--- src/rtl/sdram_cmd_arbiter.sv ---
// SDRAM bus arbiter: refresh timer plus grant FSM over init/refresh/write/read engines.
// Optional grant-hold watchdog (arb_timeout output) is built when SDRAM_ARB_WDOG_EN is defined.
module sdram_cmd_arbiter #(
    parameter int REF_CNT_MAX = 750
`ifdef SDRAM_ARB_WDOG_EN
    ,
    parameter int WDOG_MAX    = 1023
`endif
) (
    input  logic        sys_clk,
    input  logic        sys_rst_n,
    input  logic        init_end,
    input  logic [3:0]  init_cmd,
    input  logic [1:0]  init_ba,
    input  logic [12:0] init_addr,
    input  logic        aref_end,
    input  logic [3:0]  aref_cmd,
    input  logic [12:0] aref_addr,
    input  logic        wr_req,
    input  logic        wr_end,
    input  logic [3:0]  wr_cmd,
    input  logic [1:0]  wr_ba,
    input  logic [12:0] wr_addr,
    input  logic        wr_dq_oe,
    input  logic [15:0] wr_dq,
    input  logic        rd_req,
    input  logic        rd_end,
    input  logic [3:0]  rd_cmd,
    input  logic [1:0]  rd_ba,
    input  logic [12:0] rd_addr,
    output logic        aref_en,
    output logic        wr_en,
    output logic        rd_en,
    output logic        aref_pend,
    output logic        ref_late,
`ifdef SDRAM_ARB_WDOG_EN
    output logic        arb_timeout,
`endif
    output logic [3:0]  sdram_cmd,
    output logic [1:0]  sdram_ba,
    output logic [12:0] sdram_addr,
    output logic        sdram_dq_oe,
    output logic [15:0] sdram_dq_out
);

    localparam int RCW = $clog2(REF_CNT_MAX);
    localparam logic [RCW-1:0] REF_LAST = RCW'(REF_CNT_MAX - 1);

    typedef enum logic [2:0] {S_INIT, S_IDLE, S_AREF, S_WRITE, S_READ} state_t;

    state_t         r_state;
    state_t         w_nxt_state;
    logic [RCW-1:0] r_ref_cnt;
    logic           r_aref_pend;
    logic           r_ref_late;
    logic           r_last_wr;
    logic           r_aref_en;
    logic           r_wr_en;
    logic           r_rd_en;
    logic           w_wrap;
    logic           w_aref_go;

    assign w_wrap    = (r_state != S_INIT) && (r_ref_cnt == REF_LAST);
    assign w_aref_go = (r_state == S_IDLE) && r_aref_pend;

`ifdef SDRAM_ARB_WDOG_EN
    localparam int WCW = $clog2(WDOG_MAX + 1);
    localparam logic [WCW-1:0] WDOG_ARM = WCW'(WDOG_MAX - 2);

    logic [WCW-1:0] r_wdog_cnt;
    logic           r_arb_timeout;
    logic           w_busy;
    logic           w_end_now;

    assign w_busy    = (r_state == S_AREF) || (r_state == S_WRITE) || (r_state == S_READ);
    assign w_end_now = ((r_state == S_AREF)  && aref_end) ||
                       ((r_state == S_WRITE) && wr_end)   ||
                       ((r_state == S_READ)  && rd_end);
    assign arb_timeout = r_arb_timeout;

    // Timeout is armed one cycle early so the pulse lands on the last granted cycle.
    always_ff @(posedge sys_clk or negedge sys_rst_n) begin
        if (!sys_rst_n) begin
            r_wdog_cnt    <= '0;
            r_arb_timeout <= 1'b0;
        end else begin
            r_arb_timeout <= 1'b0;
            if (!w_busy || r_arb_timeout || w_end_now) begin
                r_wdog_cnt <= '0;
            end else begin
                r_wdog_cnt <= r_wdog_cnt + 1'b1;
                if (r_wdog_cnt == WDOG_ARM)
                    r_arb_timeout <= 1'b1;
            end
        end
    end
`endif

    always_comb begin
        w_nxt_state = r_state;
        case (r_state)
            S_INIT:  if (init_end) w_nxt_state = S_IDLE;
            S_IDLE: begin
                if (r_aref_pend)         w_nxt_state = S_AREF;
                else if (wr_req && rd_req) w_nxt_state = r_last_wr ? S_READ : S_WRITE;
                else if (wr_req)         w_nxt_state = S_WRITE;
                else if (rd_req)         w_nxt_state = S_READ;
            end
            S_AREF:  if (aref_end) w_nxt_state = S_IDLE;
            S_WRITE: if (wr_end)   w_nxt_state = S_IDLE;
            S_READ:  if (rd_end)   w_nxt_state = S_IDLE;
            default: w_nxt_state = S_INIT;
        endcase
`ifdef SDRAM_ARB_WDOG_EN
        if (w_busy && r_arb_timeout) w_nxt_state = S_IDLE;
`endif
    end

    always_ff @(posedge sys_clk or negedge sys_rst_n) begin
        if (!sys_rst_n) begin
            r_state     <= S_INIT;
            r_aref_en   <= 1'b0;
            r_wr_en     <= 1'b0;
            r_rd_en     <= 1'b0;
            r_last_wr   <= 1'b0;
            r_ref_cnt   <= '0;
            r_aref_pend <= 1'b0;
            r_ref_late  <= 1'b0;
        end else begin
            r_state   <= w_nxt_state;
            r_aref_en <= (w_nxt_state == S_AREF);
            r_wr_en   <= (w_nxt_state == S_WRITE);
            r_rd_en   <= (w_nxt_state == S_READ);
            if ((r_state == S_IDLE) && ((w_nxt_state == S_WRITE) || (w_nxt_state == S_READ)))
                r_last_wr <= (w_nxt_state == S_WRITE);

            if (r_state != S_INIT)
                r_ref_cnt <= w_wrap ? '0 : r_ref_cnt + 1'b1;
            // A fresh interval elapsing outranks the clear on refresh entry.
            if (w_wrap)
                r_aref_pend <= 1'b1;
            else if (w_aref_go)
                r_aref_pend <= 1'b0;
            r_ref_late <= w_wrap && r_aref_pend;
        end
    end

    assign aref_en   = r_aref_en;
    assign wr_en     = r_wr_en;
    assign rd_en     = r_rd_en;
    assign aref_pend = r_aref_pend;
    assign ref_late  = r_ref_late;

    always_comb begin
        sdram_cmd    = 4'b0111;
        sdram_ba     = 2'b11;
        sdram_addr   = 13'h1fff;
        sdram_dq_oe  = 1'b0;
        sdram_dq_out = 16'h0000;
        case (r_state)
            S_INIT: begin
                sdram_cmd  = init_cmd;
                sdram_ba   = init_ba;
                sdram_addr = init_addr;
            end
            S_AREF: begin
                sdram_cmd  = aref_cmd;
                sdram_addr = aref_addr;
            end
            S_WRITE: begin
                sdram_cmd    = wr_cmd;
                sdram_ba     = wr_ba;
                sdram_addr   = wr_addr;
                sdram_dq_oe  = wr_dq_oe;
                sdram_dq_out = wr_dq;
            end
            S_READ: begin
                sdram_cmd  = rd_cmd;
                sdram_ba   = rd_ba;
                sdram_addr = rd_addr;
            end
            default: ;
        endcase
    end

endmodule

--- config.mk ---
export PLATFORM = ihp-sg13g2
export DESIGN_NAME = sdram_cmd_arbiter
export DESIGN_NICKNAME = d
export VERILOG_FILES = /design/src/rtl/sdram_cmd_arbiter.sv
export SDC_FILE = /design/constraint.sdc
export NUM_CORES = 1
export LEC_CHECK = 0
export ABC_AREA = 0
export BUFFER_PORTS_ARGS = -buffer_cell sg13g2_buf_4
export CELL_PAD_IN_SITES_DETAIL_PLACEMENT = 0
export CELL_PAD_IN_SITES_GLOBAL_PLACEMENT = 2
export CORE_ASPECT_RATIO = 0.75
export CORE_MARGIN = 24
export CORE_UTILIZATION = 24
export CTS_BUF_LIST = sg13g2_buf_8 sg13g2_buf_16
export DETAILED_ROUTE_END_ITERATION = 7
export HOLD_SLACK_MARGIN = 0.03
export PLACE_DENSITY = 0.84
export SLEW_MARGIN = 25
export SYNTH_ARGS = -nofsm -noshare
export SYNTH_HDL_FRONTEND = slang
export SYNTH_SLANG_ARGS = --single-unit
--- constraint.sdc ---
create_clock -name sys_clk -period 1.74 [get_ports sys_clk]
set_input_delay 0.522 -clock sys_clk [delete_from_list [all_inputs] [get_ports sys_clk]]
set_output_delay 0.522 -clock sys_clk [all_outputs]
set_load 0.03 [all_outputs]
==> results of run 1 <==
==> synth_stat cells (all sizes together) <==
cell    instances
a21o            1
a21oi           2
a22oi          23
and2           21
and4            1
buf            14
dfrbpq         18
inv            25
mux2           19
nand2           9
nand2b         19
nand3           7
nand3b          1
nand4           5
nor2           10
nor2b           6
nor3            3
o21ai          23
or2             1
xnor2           4
xor2            2
==> worst max-delay path, cell delays in order (launching register included) <==
cell and delay (ns):
sg13g2_dfrbpq_1 0.20, sg13g2_nor2b_2 0.16, sg13g2_and2_1 0.19, sg13g2_buf_2 0.17, sg13g2_a22oi_1 0.11, sg13g2_buf_4 0.12
==> placed cells by master, fill, tap and decap left out, drive strengths merged, types with 2 or more instances in the layout <==
cell / n
buf: 167
inv: 27
o21ai: 23
a22oi: 23
and2: 21
mux2: 19
nand2b: 19
dfrbpq: 18
nor2: 10
nand2: 9
nand3: 7
nor2b: 6
nand4: 5
xnor2: 4
nor3: 3
a21oi: 2
xor2: 2
==> power groups by stage <==
stage | combinational, W | sequential, W | clock [W]
final | 0.00164 | 0.000809 | 0.000329
after floorplan | 0.00100 | 0.000811 | 0
after CTS | 0.00166 | 0.000812 | 0.000334
after detailed placement | 0.00166 | 0.000816 | 0
after global routing | 0.00178 | 0.000826 | 0.000354
after global placement | 0.00166 | 0.000813 | 0
==> kinds of logic (layout without fill, tap and decap cells) <==
kind of cell / Yosys count / after routing / share of synthesized area (%)
AOI/OAI and AO/OA: 49 / 49 / 17.15
xor gates and xnor gates: 6 / 6 / 3.054
buffers and inverters: 39 / 194 / 10.69
DFF: 18 / 18 / 30.93
muxes: 19 / 19 / 12.09
and+or+nand+nor: 83 / 83 / 26.09
==> through the flow <==
step	utilization, %	area [um^2]
floorplan	-	2852
global placement	42.67	4868
detailed placement	42.67	4868
CTS	43.80	4997
global route	43.85	5002
finish	43.85	5002
==> state kept, by name, summed over array words and instances (netlist names) <==
signal and count:
r_state 2, r_ref_cnt 10, aref_pend 1, rd_en 1
wr_en 1, ref_late 1, aref_en 1, r_last_wr 1
==> worst paths after layout <==
kind,slack [ns],from,to
worst min register to register,0.29,r_ref_cnt[0],r_ref_cnt[0]
worst max register to register,0.48,rd_en,r_ref_cnt[9]
worst max-delay path,0.13,r_state[1],sdram_addr[6]
worst min-delay path,0.29,r_ref_cnt[0],r_ref_cnt[0]
min in group asynchronous,0.58,sys_rst_n,r_ref_cnt[5]
max in group asynchronous,0.88,sys_rst_n,rd_en
==> metal layers <==
layer	global-route usage, %	routed length (um)
Metal2	15.11	5950
Metal3	9.687	5078
Metal4	0	160
Metal5	0	0
==> final cells by class <==
type,count,area share [%]
multi-input cells,157,33.30
repair buffers,162,43.78
clock buffers,5,2.358
flip-flops and latches,18,17.63
clock inverters,2,0.2176
inverters,25,2.720
==> repair_timing <==
action                                  4_1_cts  5_1_grt
setup buffers                                 0        0
endpoints found under the setup margin        0        8
gates resized for setup                       0        3
==> impl_metrics.json, run 1 <==
{
  "outcome": "finished, final reports clean",
  "synth_top_area_share_pct": 30.93,
  "rsz_0062_raised_after_global_routing": "false",
  "register_area_um2": 881.8,
  "ys_seq_area_share_pct": 30.93,
  "hold_depth": 1,
  "seq_power_share_pct": 29.2,
  "power_w": 0.002775,
  "drv_fanout": 0,
  "cts_tree": "built",
  "maxSlewHeadroom_pct": 87.83,
  "grt_pass1_vias": 2097,
  "port-buffer-count": 139,
  "pin_count": 140,
  "drv_slew": 0,
  "clk-insertion-delay-late_ns": 0.14,
  "crit_type": "reg2out",
  "start_util_pct": 25.00,
  "wire_per_inst_um": 30.33,
  "die_height_um": 142.4,
  "p_clk_share_pct": 11.9,
  "std_cell_rows": 24,
  "globalRoute.totalOverflow": 0,
  "synth.cell_area_mm2": 0.002852,
  "dp.final_hpwl_um": 10010,
  "switching_share_pct": 38.39,
  "setup_viol_count_final": 0,
  "synth.area.top_cells": "sg13g2_dfrbpq_1, sg13g2_mux2_1, sg13g2_a22oi_1, sg13g2_o21ai_1, sg13g2_and2_1",
  "hold_slack_ns": 0.2879,
  "cts.path.max_buffers": 2,
  "final.fill_count": 728,
  "clkSinkCount": 18,
  "min_setup_slack_post_route_ns": 0.1255,
  "gate_count_post_synth": 214,
  "die_footprint_mm2": 0.02476,
  "clk_pin_slew_ns": 0.03,
  "floorplan.die.width_um": 173.9,
  "syn_nets": 313,
  "proportion_of_power_drawn_by_combinational_gates_pct": 59.0,
  "leakage_nw": 441.9,
  "dp_slack_ns": 0.1905,
  "remaining_number_of_nets_flagged_by_the_antenna_check_after_routing": 0,
  "final.setup.tns_ns": 0,
  "crit_arrival_ns": 1.09,
  "grt_pass1_wl_um": 16150,
  "synthesis.area_per_instance_um2": 13.33,
  "highest_ir_drop_seen_on_vdd_mv": 7.573,
  "area_delta_synth_final_pct": 75.38,
  "cts_hold_repair.buffers": 0,
  "kind_of_end_point_of_the_critical_path": "output pin",
  "routed_wl_um": 11190,
  "finalCritPeriodShare_pct": 92.79,
  "yosys_register_bits": 18,
  "core_area_mm2": 0.01141,
  "synth_largest_area_cell": "sg13g2_dfrbpq_1",
  "dp.cells": 362,
  "clock_period_minus_final_worst_setup_slack_ns": 1.614,
  "grt_max_degree": 9,
  "antenna_violations_before_repair": 0,
  "remaining_drc_errors": 0,
  "setup.worst_path.start_class": "flip-flop",
  "maxClockFrequency_mhz": 619.4,
  "crit_fanout": 8,
  "synth.yosys.warnings": 1,
  "cts_inserted_buffers": 5,
  "htreeDepth": 2,
  "detailed_routing_iterations_pass_1": 4,
  "gr-usage-all-layers_pct": 6.026,
  "worst_slew_pin_slew_ns": 0.3052,
  "drv_cap": 0,
  "nets": 468,
  "nWellTaps": 0,
  "powerDensity_mw_per_mm2": 554.7,
  "multi_input_comb_area_mm2": 0.001666,
  "timing.critical_path.required_ns": 1.22,
  "post_synth_num_cell_types": 25,
  "net-switching-power_w": 0.001065,
  "gp_routability_congestion": 0.6086,
  "finalHoldViolCount": 0,
  "final.setup_skew_ns": 0.0009108,
  "min_path_type": "reg2reg",
  "intPower_w": 0.001709,
  "post_route_cells_drive_above_1_share_pct": 40.38,
  "rr_worst_depth": 7,
  "antenna_cells": 0,
  "drt_iter0_markers": 133,
  "route.vias.total": 1971,
  "route.detailed.vias_per_inst": 5.341,
  "clock-root-buffer": "sg13g2_buf_8",
  "stdcell_count": 369
}
Note: power is estimated with default switching activity, not from simulation.
==> inputs of run 2 (changes only) <==
--- a/config.mk
+++ b/config.mk
@@ -11,11 +11,11 @@
 export CELL_PAD_IN_SITES_GLOBAL_PLACEMENT = 2
 export CORE_ASPECT_RATIO = 0.75
 export CORE_MARGIN = 24
-export CORE_UTILIZATION = 24
+export CORE_UTILIZATION = 22
 export CTS_BUF_LIST = sg13g2_buf_8 sg13g2_buf_16
 export DETAILED_ROUTE_END_ITERATION = 7
 export HOLD_SLACK_MARGIN = 0.03
-export PLACE_DENSITY = 0.84
+export PLACE_DENSITY = 0.78
 export SLEW_MARGIN = 25
 export SYNTH_ARGS = -nofsm -noshare
 export SYNTH_HDL_FRONTEND = slang
==> constraint.sdc (replaced) <==
create_clock -name sys_clk -period 1.7 [get_ports sys_clk]
set_input_delay 0.51 -clock sys_clk [delete_from_list [all_inputs] [get_ports sys_clk]]
set_output_delay 0.51 -clock sys_clk [all_outputs]
set_load 0.03 [all_outputs]
==> run 2 against run 1 <==
Against the previous run:
- design area about the same
- clock power rose by 2%
- via count is 4.1% lower
- global-route usage down 0.44 points
- count of clock-buffer cells in the layout did not move
==> impl_metrics.json, run 2 (synthesis results as in run 1) <==
{
  "final.setup.tns_ns": 0,
  "route.detailed.vias_per_inst": 5.139,
  "grt_max_degree": 9,
  "min_setup_slack_post_route_ns": 0.1072,
  "finalHoldViolCount": 0,
  "globalRoute.totalOverflow": 0,
  "nets": 467,
  "mostFrequentLayoutCells": "sg13g2_buf_4, sg13g2_inv_1, sg13g2_o21ai_1, sg13g2_a22oi_1, sg13g2_and2_1",
  "clkSinkCount": 18,
  "drt_iter0_markers": 70,
  "largest_register_ffs": 10,
  "final.setup_skew_ns": 0.0008126,
  "gp_routability_congestion": 0.5932,
  "detailed_routing_iterations_pass_1": 4,
  "start_util_pct": 23.03,
  "cts_tree": "built",
  "remaining_number_of_nets_flagged_by_the_antenna_check_after_routing": 0,
  "leakage_nw": 498.2,
  "outcome": "finished, final reports clean",
  "port-buffer-count": 139,
  "kind_of_end_point_of_the_critical_path": "output pin",
  "maxClockFrequency_mhz": 627.8,
  "die_height_um": 146.6,
  "routed_wl_um": 11130,
  "drv_cap": 0,
  "timing.critical_path.required_ns": 1.19,
  "clock-root-buffer": "sg13g2_buf_8",
  "clk-insertion-delay-late_ns": 0.14,
  "dp.final_hpwl_um": 9985,
  "clock_period_minus_final_worst_setup_slack_ns": 1.593,
  "grt_pass1_wl_um": 15830,
  "rsz_0062_raised_after_global_routing": "false",
  "die_footprint_mm2": 0.02631,
  "crit_type": "reg2out",
  "min_path_type": "reg2reg",
  "cts_inserted_buffers": 5,
  "std_cell_rows": 25,
  "route.vias.total": 1891,
  "highest_ir_drop_seen_on_vdd_mv": 3.409,
  "area_delta_synth_final_pct": 75.32,
  "clk_pin_slew_ns": 0.02,
  "drv_fanout": 0,
  "layout.cells.most_common": "sg13g2_buf_4",
  "post_route_cells_drive_above_1_share_pct": 41.30,
  "finalCritPeriodShare_pct": 93.70,
  "dp_slack_ns": 0.1927,
  "floorplan.die.width_um": 179.5,
  "remaining_drc_errors": 0,
  "wire_per_inst_um": 30.25,
  "setup.worst_path.start_class": "flip-flop",
  "cts.path.max_buffers": 2,
  "cts_hold_repair.buffers": 0,
  "antenna_violations_before_repair": 0,
  "maxSlewHeadroom_pct": 89.69,
  "antenna_cells": 0,
  "setup_viol_count_final": 0,
  "cts.repair_timing.setup_buffer_count": 0,
  "grt_pass1_vias": 2054,
  "drv_slew": 0,
  "gr-usage-all-layers_pct": 5.582,
  "crit_fanout": 7,
  "htreeDepth": 2,
  "pin_count": 140,
  "top_flop_regs": "r_ref_cnt (10), r_state (2)",
  "nWellTaps": 0,
  "worst_slew_pin_slew_ns": 0.2584,
  "final.fill_count": 817,
  "powerDensity_mw_per_mm2": 570.8,
  "top_register": "r_ref_cnt",
  "core_area_mm2": 0.01238,
  "crit_arrival_ns": 1.08
}
run 2: cell count changes in the layout (fill, tap and decap cells not counted), sizes merged:
cell,before,now
buf,167,166
run 2: area by class of cell:
type | instances | area (um^2) | area share (%)
clock buffer | 5 | 117.9 | 2.358
inverter | 25 | 136.1 | 2.721
clock inverter | 2 | 10.89 | 0.2177
multi-input combinational | 157 | 1667 | 33.35
sequential | 18 | 881.8 | 17.63
timing repair buffer | 161 | 2186 | 43.72
run 2: timing repair:
item	4_1_cts	5_1_grt
endpoints found under the setup margin	0	27
gates resized for setup	0	6
hold endpoints to repair	0	0
run 2: worst max-delay path, cell delays in order (launching register included):
cell and delay, ns:
sg13g2_dfrbpq_1 0.24, sg13g2_buf_1 0.20, sg13g2_mux2_1 0.20, sg13g2_o21ai_1 0.09, sg13g2_a22oi_1 0.08, sg13g2_buf_4 0.11
run 2: report_power, final:
group	internal [W]	total, W	switching [W]
clock	0.000220	0.000334	0.000114
sequential	0.000757	0.000840	0.0000828
combinational	0.000775	0.00168	0.000906
total	0.00175	0.00285	0.00110
run 2: per-stage QoR:
step           util [%]  cells  hold WS [ns]  power [W]  instance area [um^2]
2_1_floorplan         -    214        0.2684   0.001853                  2852
3_3_place_gp      39.25    361        0.2843   0.002538                  4861
3_5_place_dp      39.25    361        0.2882   0.002536                  4861
4_1_cts           40.29    368        0.2962   0.002876                  4990
5_1_grt           40.38    368        0.3146   0.003040                  5000
6_report          40.38    368        0.2910   0.002854                  5000
run 2: layer usage:
layer | vias up | routed length [um] | track usage (%) | part of all wire, %
Metal1 | 1044 | - | - | -
Metal2 | 842 | 6272 | 14.24 | 56
Metal3 | 5 | 4832 | 8.654 | 43
Metal4 | 0 | 28 | 0 | 0.25
Metal5 | - | 0 | 0 | 0
run 2: path summary, 6_finish.rpt:
kind                              start           end  slack, ns  depth (start not counted)
max in group asynchronous     sys_rst_n       aref_en       0.89                          2
max                               rd_en  sdram_cmd[0]       0.11                          5
max reg2reg                  r_state[1]  r_ref_cnt[7]       0.37                          7
min reg2reg                r_ref_cnt[7]  r_ref_cnt[7]       0.29                          1
min in group asynchronous     sys_rst_n     aref_pend       0.58                          1
min                        r_ref_cnt[7]  r_ref_cnt[7]       0.29                          1
==> inputs of run 3 (changes only) <==
--- a/config.mk
+++ b/config.mk
@@ -15,6 +15,7 @@
 export CTS_BUF_LIST = sg13g2_buf_8 sg13g2_buf_16
 export DETAILED_ROUTE_END_ITERATION = 7
 export HOLD_SLACK_MARGIN = 0.03
+export MAX_ROUTING_LAYER = Metal4
 export PLACE_DENSITY = 0.78
 export SLEW_MARGIN = 25
 export SYNTH_ARGS = -nofsm -noshare
==> run 3 against run 2 <==
Against the previous run:
- global-route usage increased by 2.1 points
- power rose by 0.13%
- count of clock-buffer cells in the layout stayed put
- cell count unchanged
- clock power hardly changed
==> impl_metrics.json, run 3 (synthesis results as in run 1) <==
{
  "wire_per_inst_um": 30.21,
  "wire_length_on_metal2_um": 6142,
  "cts_hold_repair.buffers": 0,
  "net-switching-power_w": 0.001106,
  "htreeDepth": 2,
  "route.vias.total": 1909,
  "start_util_pct": 23.03,
  "nets": 467,
  "area_delta_synth_final_pct": 75.32,
  "metal4_wirelength_um": 119,
  "drv_cap": 0,
  "timing.critical_path.required_ns": 1.19,
  "cts_inserted_buffers": 5,
  "antenna_violations_before_repair": 0,
  "route.detailed.vias_per_inst": 5.188,
  "drv_slew": 0,
  "drv_fanout": 0,
  "dp.cells": 361,
  "leakage_nw": 498.2,
  "final_cell_area_mm2": 0.005000,
  "setup_viol_count_final": 0,
  "final.setup_skew_ns": 0.0008148,
  "detailed_place.area_mm2": 0.004861,
  "clock_period_minus_final_worst_setup_slack_ns": 1.597,
  "clk-insertion-delay-late_ns": 0.14,
  "routed_wl_um": 11120,
  "die_footprint_mm2": 0.02631,
  "setup.worst_path.start_class": "flip-flop",
  "mostFrequentLayoutCells": "sg13g2_buf_4, sg13g2_inv_1, sg13g2_o21ai_1, sg13g2_a22oi_1, sg13g2_and2_1",
  "worstHoldStart": "r_ref_cnt[7]",
  "cp_slowest_cell": "sg13g2_dfrbpq_1",
  "rr_worst_depth": 7,
  "top_register": "r_ref_cnt",
  "port-buffer-count": 139,
  "clock-root-buffer": "sg13g2_buf_8",
  "worstSetupPathDepth": 5,
  "timing.rr.end": "r_ref_cnt[7]",
  "intPower_w": 0.001752,
  "highest_ir_drop_seen_on_vdd_mv": 3.433,
  "clkSinkCount": 18,
  "path_delay_family": "buffers and inverters",
  "powerDensity_mw_per_mm2": 571.5,
  "crit_fanout": 7,
  "dp.final_hpwl_um": 9985,
  "wl_metal3_um": 4856,
  "worst_case_hold_path_end_point": "r_ref_cnt[7]",
  "layout.cells.most_common": "sg13g2_buf_4",
  "kind_of_end_point_of_the_critical_path": "output pin",
  "pin_count": 140,
  "timing.critical_path.cells": "buf_1 > mux2_1 > o21ai_1 > a22oi_1 > buf_4",
  "postLayoutCoreUtil_pct": 40.38,
  "cts.path.max_buffers": 2,
  "reg2reg_from": "r_state[1]",
  "remaining_drc_errors": 0,
  "critical_path.max_stage_delay_ns": 0.25,
  "antenna_cells": 0,
  "detailed_routing_iterations_pass_1": 4,
  "crit_type": "reg2out",
  "cts_tree": "built",
  "final.setup.tns_ns": 0,
  "post_route_cells_drive_above_1_share_pct": 41.30,
  "largest_register_ffs": 10,
  "floorplan.die.width_um": 179.5,
  "cp.buffers_inverters": 2,
  "min_path_type": "reg2reg",
  "finalCritPeriodShare_pct": 93.93,
  "maxClockFrequency_mhz": 626.2,
  "proportion_of_power_drawn_by_combinational_gates_pct": 59.0,
  "nWellTaps": 0,
  "grt_pass1_vias": 2075,
  "hold_depth": 1,
  "grt_pass1_wl_um": 15840,
  "maxSlewHeadroom_pct": 89.70,
  "die_height_um": 146.6,
  "p_clk_share_pct": 11.7,
  "seq_power_share_pct": 29.4,
  "std_cell_rows": 25,
  "globalRoute.totalOverflow": 0,
  "regToRegSetupSlack_ns": 0.37,
  "drt_iter0_markers": 72,
  "gr-usage-all-layers_pct": 7.709,
  "crit_arrival_ns": 1.09,
  "worst_slew_pin_slew_ns": 0.2583,
  "top_flop_regs": "r_ref_cnt (10), r_state (2)",
  "switching_share_pct": 38.69,
  "gp_routability_congestion": 0.7445,
  "outcome": "finished, final reports clean",
  "finalHoldViolCount": 0,
  "core_area_mm2": 0.01238,
  "grt_max_degree": 9,
  "remaining_number_of_nets_flagged_by_the_antenna_check_after_routing": 0,
  "clk_pin_slew_ns": 0.02,
  "rsz_0062_raised_after_global_routing": "false",
  "stdcell_count": 368
}
==> run 3: cell counts in the layout (fill, tap and decap cells not counted) <==
No cell type changed its count.
==> run 3: worst max-delay path by stage <==
stage                    start             end  slack [ns]
floorplan                rd_en  sdram_addr[10]        0.11
global placement    r_state[1]   sdram_addr[5]        0.18
detailed placement  r_state[1]   sdram_addr[5]        0.19
CTS                 r_state[1]   sdram_addr[5]        0.03
global route             rd_en    sdram_cmd[0]       0.004
finish                   rd_en    sdram_cmd[0]        0.10
==> run 3: power by group through the flow <==
stage          logic [W]  clock network [W]  registers (W)
2_1_floorplan    0.00102                  0       0.000830
3_3_place_gp     0.00170                  0       0.000843
3_5_place_dp     0.00169                  0       0.000844
4_1_cts          0.00170           0.000339       0.000841
5_1_grt          0.00182           0.000361       0.000856
6_report         0.00169           0.000334       0.000839
==> run 3: layout make-up <==
class | instances | area, um^2
inverter | 25 | 136.1
sequential | 18 | 881.8
clock inverter | 2 | 10.89
clock buffer | 5 | 117.9
timing repair buffer | 161 | 2186
multi-input combinational | 157 | 1667
fill | 817 | 7383
==> run 3: stage by stage <==
step	hold slack [ns]	setup WS, ns	power [W]
2_1_floorplan	0.2684	0.1071	0.001853
3_3_place_gp	0.2843	0.1826	0.002538
3_5_place_dp	0.2882	0.1927	0.002536
4_1_cts	0.2962	0.03029	0.002876
5_1_grt	0.3146	0.004216	0.003040
6_report	0.2910	0.1032	0.002858
==> run 3: repair_timing <==
item,CTS,global route
setup endpoints to repair,0,27
setup buffers,0,0
gates resized for setup,0,6
==> run 3: layer usage <==
| metal | track usage [%] | part of all wire, % | vias up |
|---|---|---|---|
| Metal5 | - | 0 | - |
| Metal4 | 0 | 1.1 | 0 |
| Metal3 | 8.627 | 44 | 8 |
| Metal2 | 14.26 | 55 | 857 |
| Metal1 | - | - | 1044 |
==> run 3: worst reg2reg max path, stage delays in order (launching register included) <==
cell,delay [ns]
sg13g2_dfrbpq_1,0.20
sg13g2_buf_1,0.20
sg13g2_nor3_1,0.14
sg13g2_nor2_2,0.09
sg13g2_buf_1,0.16
sg13g2_nand4_1,0.26
sg13g2_nand3_1,0.10
sg13g2_o21ai_1,0.06
